File: config.mk
export PLATFORM = ihp-sg13g2
export DESIGN_NAME = vdp_palette_rgb
export DESIGN_NICKNAME = d
export VERILOG_FILES = /design/src/rtl/vdp_palette_rgb.sv
export SDC_FILE = /design/constraint.sdc
export NUM_CORES = 2
export LEC_CHECK = 0
export BUFFER_PORTS_ARGS = -buffer_cell sg13g2_buf_1
export CELL_PAD_IN_SITES_DETAIL_PLACEMENT = 1
export CELL_PAD_IN_SITES_GLOBAL_PLACEMENT = 1
export CORE_UTILIZATION = 35
export DETAILED_ROUTE_END_ITERATION = 10
export GPL_TIMING_DRIVEN = 0
export PLACE_DENSITY = 0.58
export SYNTH_ARGS = -nofsm -noshare
export SYNTH_HDL_FRONTEND = slang
export SYNTH_SLANG_ARGS = --single-unit
File: constraint.sdc
create_clock -name CLK -period 1.6 [get_ports CLK]
set_input_delay 0.32 -clock CLK [delete_from_list [all_inputs] [get_ports CLK]]
set_output_delay 0.32 -clock CLK [all_outputs]
set_load 0.005 [all_outputs]
File: src/rtl/vdp_palette_rgb.sv
// VDP RGB palette RAM: CPU two-byte palette write port with auto-incrementing
// pointer, registered video read port, and a post-reset default palette loader.
module vdp_palette_rgb #(
    parameter int ADDR_BITS = 8,
    parameter int CH_BITS   = 3
) (
    input  logic                 CLK,
    input  logic                 RESET_N,
    input  logic                 PAL_ADR_WE,
    input  logic [ADDR_BITS-1:0] PAL_ADR_DATA,
    input  logic                 PAL_WR,
    input  logic [7:0]           PAL_DATA,
    output logic [ADDR_BITS-1:0] PAL_PTR,
    output logic                 PAL_BUSY,
    input  logic [ADDR_BITS-1:0] VID_ADR,
    output logic [CH_BITS-1:0]   VID_R,
    output logic [CH_BITS-1:0]   VID_G,
    output logic [CH_BITS-1:0]   VID_B
);

    localparam int ENTRIES = 1 << ADDR_BITS;
    localparam int W       = 3 * CH_BITS;

    typedef enum logic [1:0] {ST_INIT, ST_FIRST, ST_SECOND} state_t;

    state_t               state_reg, state_next;
    logic [ADDR_BITS-1:0] init_cnt_reg, init_cnt_next;
    logic [ADDR_BITS-1:0] ptr_reg, ptr_next;
    logic [CH_BITS-1:0]   r_reg, r_next;
    logic [CH_BITS-1:0]   b_reg, b_next;
    logic                 wr_en;
    logic [ADDR_BITS-1:0] wr_addr;
    logic [W-1:0]         wr_data;
    logic [W-1:0]         vid_rgb_reg;
    logic [W-1:0]         mem [ENTRIES];
    logic                 unused_data_bits;

    assign unused_data_bits = &{1'b0, PAL_DATA};

    // MSX default palette as octal {R,G,B}; widened channels get a zero LSB.
    function automatic logic [W-1:0] default_rgb(input logic [ADDR_BITS-1:0] idx);
        logic [8:0]         rgb9;
        logic [CH_BITS-1:0] r, g, b;
        rgb9 = '0;
        if (32'(idx) < 32'd16) begin
            case (4'(idx))
                4'd2:    rgb9 = 9'o161;
                4'd3:    rgb9 = 9'o373;
                4'd4:    rgb9 = 9'o117;
                4'd5:    rgb9 = 9'o237;
                4'd6:    rgb9 = 9'o511;
                4'd7:    rgb9 = 9'o267;
                4'd8:    rgb9 = 9'o711;
                4'd9:    rgb9 = 9'o733;
                4'd10:   rgb9 = 9'o661;
                4'd11:   rgb9 = 9'o664;
                4'd12:   rgb9 = 9'o141;
                4'd13:   rgb9 = 9'o625;
                4'd14:   rgb9 = 9'o555;
                4'd15:   rgb9 = 9'o777;
                default: rgb9 = 9'o000;
            endcase
        end
        r = CH_BITS'(rgb9[8:6]) << (CH_BITS - 3);
        g = CH_BITS'(rgb9[5:3]) << (CH_BITS - 3);
        b = CH_BITS'(rgb9[2:0]) << (CH_BITS - 3);
        return {r, g, b};
    endfunction

    always_ff @(posedge CLK or negedge RESET_N) begin
        if (!RESET_N) begin
            state_reg    <= ST_INIT;
            init_cnt_reg <= '0;
            ptr_reg      <= '0;
            r_reg        <= '0;
            b_reg        <= '0;
        end else begin
            state_reg    <= state_next;
            init_cnt_reg <= init_cnt_next;
            ptr_reg      <= ptr_next;
            r_reg        <= r_next;
            b_reg        <= b_next;
        end
    end

    always_comb begin
        state_next    = state_reg;
        init_cnt_next = init_cnt_reg;
        ptr_next      = ptr_reg;
        r_next        = r_reg;
        b_next        = b_reg;
        wr_en         = 1'b0;
        wr_addr       = ptr_reg;
        wr_data       = {r_reg, PAL_DATA[CH_BITS-1:0], b_reg};
        case (state_reg)
            ST_INIT: begin
                wr_en         = 1'b1;
                wr_addr       = init_cnt_reg;
                wr_data       = default_rgb(init_cnt_reg);
                init_cnt_next = init_cnt_reg + ADDR_BITS'(1);
                if (init_cnt_reg == ADDR_BITS'(ENTRIES - 1))
                    state_next = ST_FIRST;
            end
            ST_FIRST, ST_SECOND: begin
                // A pointer load takes priority and abandons any half-written pair.
                if (PAL_ADR_WE) begin
                    ptr_next   = PAL_ADR_DATA;
                    r_next     = '0;
                    b_next     = '0;
                    state_next = ST_FIRST;
                end else if (PAL_WR) begin
                    if (state_reg == ST_FIRST) begin
                        r_next     = PAL_DATA[4+CH_BITS-1:4];
                        b_next     = PAL_DATA[CH_BITS-1:0];
                        state_next = ST_SECOND;
                    end else begin
                        wr_en      = 1'b1;
                        ptr_next   = ptr_reg + ADDR_BITS'(1);
                        state_next = ST_FIRST;
                    end
                end
            end
            default: state_next = ST_INIT;
        endcase
    end

    always_ff @(posedge CLK) begin
        if (wr_en)
            mem[wr_addr] <= wr_data;
    end

    // Read-before-write: a same-index collision returns the previous contents.
    always_ff @(posedge CLK or negedge RESET_N) begin
        if (!RESET_N)
            vid_rgb_reg <= '0;
        else
            vid_rgb_reg <= mem[VID_ADR];
    end

    assign VID_R    = vid_rgb_reg[W-1:2*CH_BITS];
    assign VID_G    = vid_rgb_reg[2*CH_BITS-1:CH_BITS];
    assign VID_B    = vid_rgb_reg[CH_BITS-1:0];
    assign PAL_PTR  = ptr_reg;
    assign PAL_BUSY = (state_reg == ST_INIT);

endmodule

==> summary by stage <==
Outcome
The run finished, with violations left. The final reports fail on max-fanout violations, negative setup slack.

Worst setup path
The signal on the critical path passes through buf_2 > buf_8 > buf_4 > buf_4 > buf_4 > buf_4 > buf_8 > nand2_2 > a221oi_1 > nand3_1 > a221oi_1. The cell type with the highest occurrence count on the critical path is sg13g2_buf_4. In this run the critical register-to-register path is captured at mem[110][2]. The critical path is of the input port to flop type. The count of buffer and inverter cells on the critical path is 7.

The biggest fanout along the worst timing path is 8. Grouping stages by cell kind, the critical path spends the most delay in buffers and inverters. The data required time of the worst path is 1820 ps. The worst setup path is launched from an input port. In this run the critical register-to-register path is launched from state_reg[1]. The maximum single-stage delay on the critical path is 680 ps.

The logic depth of the worst register-to-register path is 17. The flop-to-flop setup slack is -910 ps. The origin of the worst setup path is VID_ADR[4].

At the worst endpoint, the arrival time is 3240 ps. The nature of the critical path endpoint is a flop. On the critical path, the stage with the largest delay is an instance of sg13g2_a221oi_1.

Die
The number of well taps is 0. The die outline height is 802 um. The initial core utilization is 35.2%. The die covers 0.644 mm^2. The die width is 802 um.

In this run the count of I/O pins placed on the die edge is 46. The floorplan has 202 rows. The core region is 0.585 mm^2.

Clock network
In this run the deepest clock path goes through 4 buffers. The library cell used as clock root buffer is sg13g2_buf_16. Clock-pin slew was measured on the worst setup and hold paths at 20 ps. The H-tree was split into 6 levels. The latest clock arrival within the worst-skew pair is 520 ps. The TritonCTS clock tree is built. The number of buffers inserted during clock tree synthesis is 362. Clock tree synthesis found a total of 2337 sinks.

Drt
The detail-routed via count per cell is 7.09. The first detailed-routing pass took 5 iterations. The post-detailed-routing wire length is 929000 um. The routed layout has 91931 vias. The number of remaining DRC errors is 0. Once detail routing completed, the nets flagged for antenna violations numbered 0. The detailed router's first-iteration violation count is 9841. The wire length per cell after detailed routing is 71.7 um.

Timing
After layout, the worst setup slack is -1420 ps. The max-fanout violation count is 13. The setup-violating endpoint count in the final report is 2313.

Headroom to the max-slew limit came out at 56.2%. Setup repair after global routing could not meet its margin everywhere. For the final database, setup skew stands at 26.7 ps. Counting I/O delays and the setup requirement, the final critical path takes 3020 ps.

The final cycle utilization of the critical path is 189%. The count of final hold-check violations was 0. The count of final max-slew check failures is 0. Based on the critical path, the design can be clocked at up to 0.331 GHz. For the pin with the worst max-slew slack, the measured transition is 1100 ps.

Logic synthesis
The average instance area after synthesis is 23.2 um^2. The number of instances in the synthesized netlist is 8880. The synthesized netlist devotes 8.14% of its cell area to compound gates. Summing the sequential cell areas from Yosys gives 55.6% of the chip area. The yosys synthesis warning count is 1.

The mapped netlist covers 0.206 mm^2. The largest family of logic cells by synthesized area is multiplexers. The count of distinct cell types in the synthesized netlist is 41. After Yosys synthesis, XOR and XNOR cells account for 0.0634% of the synthesized area.

Synthesis inferred 2337 register bits. The simple-gate share of the synthesized area is 8.26%. The mux share of post-synthesis cell area is 19.1%.

The leading register cell type out of synthesis is sg13g2_dfrbpq_1.

Power
Registers are responsible for 47.5% of the overall power. The sum of internal, switching and leakage power is 215000 uW. The maximum VDD drop is 0.0328 V. The clock network is responsible for 25.7% of the overall power. The share of total power dissipated in combinational logic is 26.8%. The switching share of power is 28.4%. The total power per unit cell area is 807 mW/mm^2. Summed over all cells, the static leakage comes to 21.1 uW. The switching power total is 61000 uW. The internal power is 154000 uW.

Flow run
Max-cap violations in this run came to 0.

Layout
The layout-stage area growth over the synthesis result is 29.5%. The post-route netlist has 18.0% of its cells at a drive strength greater than 1. The net count of the finished layout is 12914.

For this run, the number of standard cells in the final layout without fillers is 12958. The register with the most flip-flops in the layout has 2304 of them.

GRT
The number of antenna violations at the first check in global routing is 44. The via count of the first global-routing pass is 87952. For this run the aggregate overflow at the end of global routing stands at 0.

The global-route usage over all layers is 17.9%. The first-pass GRT wire length is 1150000 um. The maximum number of pins on one net before global-route repair is 17.

Worst hold path
The worst hold path terminates at r_reg[2]. The worst hold path begins at PAL_ADR_WE. The type of the tightest min-delay check is input port to flop. The number of instances on the worst hold path is 4.

Placement
Including well taps, the total number of placed cells is 12148. Detailed placement finished with a half-perimeter wire length of 726000 um. The number of buffer cells added on primary ports is 35. The global placement routability congestion is 0.546.
-- layer usage --
layer   GRT usage [%]  vias to the layer above  routed length [um]
Metal5           1.23                        -               23300
Metal3           29.3                     5348              414000
Metal1              -                    39734                   -
Metal4           4.14                      702               93500
Metal2           37.6                    46147              398000
-- power by group through the flow --
stage | clock (uW) | sequential [uW] | combinational [uW]
after floorplan | 0 | 101000 | 24300
after global placement | 0 | 102000 | 43600
after detailed placement | 0 | 103000 | 49200
after CTS | 54600 | 102000 | 53500
after global routing | 56800 | 103000 | 59500
final | 55400 | 102000 | 57600
-- per-stage QoR --
step	utilization, %	instance area, um^2	setup TNS, ps	setup WS (ps)	hold slack (ps)
4_1_cts	44.4	260000	-1636120	-1220	40.5
5_1_grt	45.5	267000	-1782530	-1180	87.8
6_report	45.6	267000	-1409790	-1420	230
2_1_floorplan	-	223000	-31.9	-31.9	260
3_3_place_gp	38.1	223000	-1159910	-2750	271
3_5_place_dp	39.3	230000	-3486570	-5070	275
-- synth_stat cells (27+ instances only) --
cell | n | area (um^2)
sg13g2_dfrbpq_1 | 2337 | 114000
sg13g2_nand2_1 | 1640 | 11900
sg13g2_o21ai_1 | 1518 | 13800
sg13g2_mux2_1 | 923 | 16700
sg13g2_mux4_1 | 595 | 22700
sg13g2_buf_4 | 369 | 5360
sg13g2_buf_2 | 256 | 2320
sg13g2_buf_8 | 252 | 5940
sg13g2_a22oi_1 | 144 | 1560
sg13g2_nor2_1 | 114 | 827
sg13g2_nand2b_1 | 100 | 907
sg13g2_a21oi_1 | 94 | 853
sg13g2_nand2_2 | 91 | 991
sg13g2_buf_16 | 90 | 4080
sg13g2_buf_1 | 55 | 399
sg13g2_nand3_1 | 48 | 435
sg13g2_nor2b_1 | 32 | 290
sg13g2_nor3_1 | 32 | 290
sg13g2_and2_1 | 28 | 254
sg13g2_a221oi_1 | 27 | 392
-- layout by cell type (no fill, tap or decap), drive strengths merged, types with 34 or more instances in the layout --
cell and n:
a21oi 98, a22oi 144, antennanp 45, buf 2735, dfrbpq 2337, mux2 923, mux4 595, nand2 1731
nand2b 118, nand3 48, nor2 116, nor2b 35, nor3 34, o21ai 1518, tiehi 2304
-- timing repair --
item                                   4_1_cts  5_1_grt
pin swaps                                   93       78
hold buffers                                16        0
setup buffers                              175      203
gates resized for setup                   1382      555
setup endpoints to repair                 2321     2322
endpoints found under the hold margin       16        0
-- worst register-to-register path: cells and delay by family, from the launching register on --
| kind | cells | stage delay [ps] |
|---|---|---|
| buffers and inverters | 11 | 1300 |
| muxes | 1 | 200 |
| DFF | 1 | 180 |
| and+or+nand+nor | 4 | 510 |
| AOI/OAI and AO/OA | 1 | 160 |
-- cell families after synthesis --
logic type	after synthesis
buffers and inverters	1037
muxes	1518
other	1
and+or+nand+nor	2180
DFF	2337
xor gates and xnor gates	9
AOI/OAI and AO/OA	1798
-- worst max-delay path by stage --
stage / to / slack [ps] / cells past startpoint
2_1_floorplan: vid_rgb_reg[6] / -30 / 9
3_3_place_gp: vid_rgb_reg[0] / -2750 / 8
3_5_place_dp: vid_rgb_reg[7] / -5070 / 14
4_1_cts: vid_rgb_reg[3] / -1220 / 14
5_1_grt: vid_rgb_reg[3] / -1180 / 13
6_report: vid_rgb_reg[3] / -1420 / 11
-- layout make-up --
| cell class | instances | area (um^2) |
|---|---|---|
| repair buffers | 1352 | 22100 |
| plain buffers | 1009 | 21500 |
| multi-input cells | 5505 | 73900 |
| clock buffers | 390 | 17700 |
| tie cells | 2304 | 16700 |
| clock inverters | 1 | 7.26 |
| fillers | 36200 | 319000 |
| inverters | 15 | 131 |
| diodes | 45 | 245 |
| flip-flops and latches | 2337 | 114000 |
(Power assumes the default switching activity.)
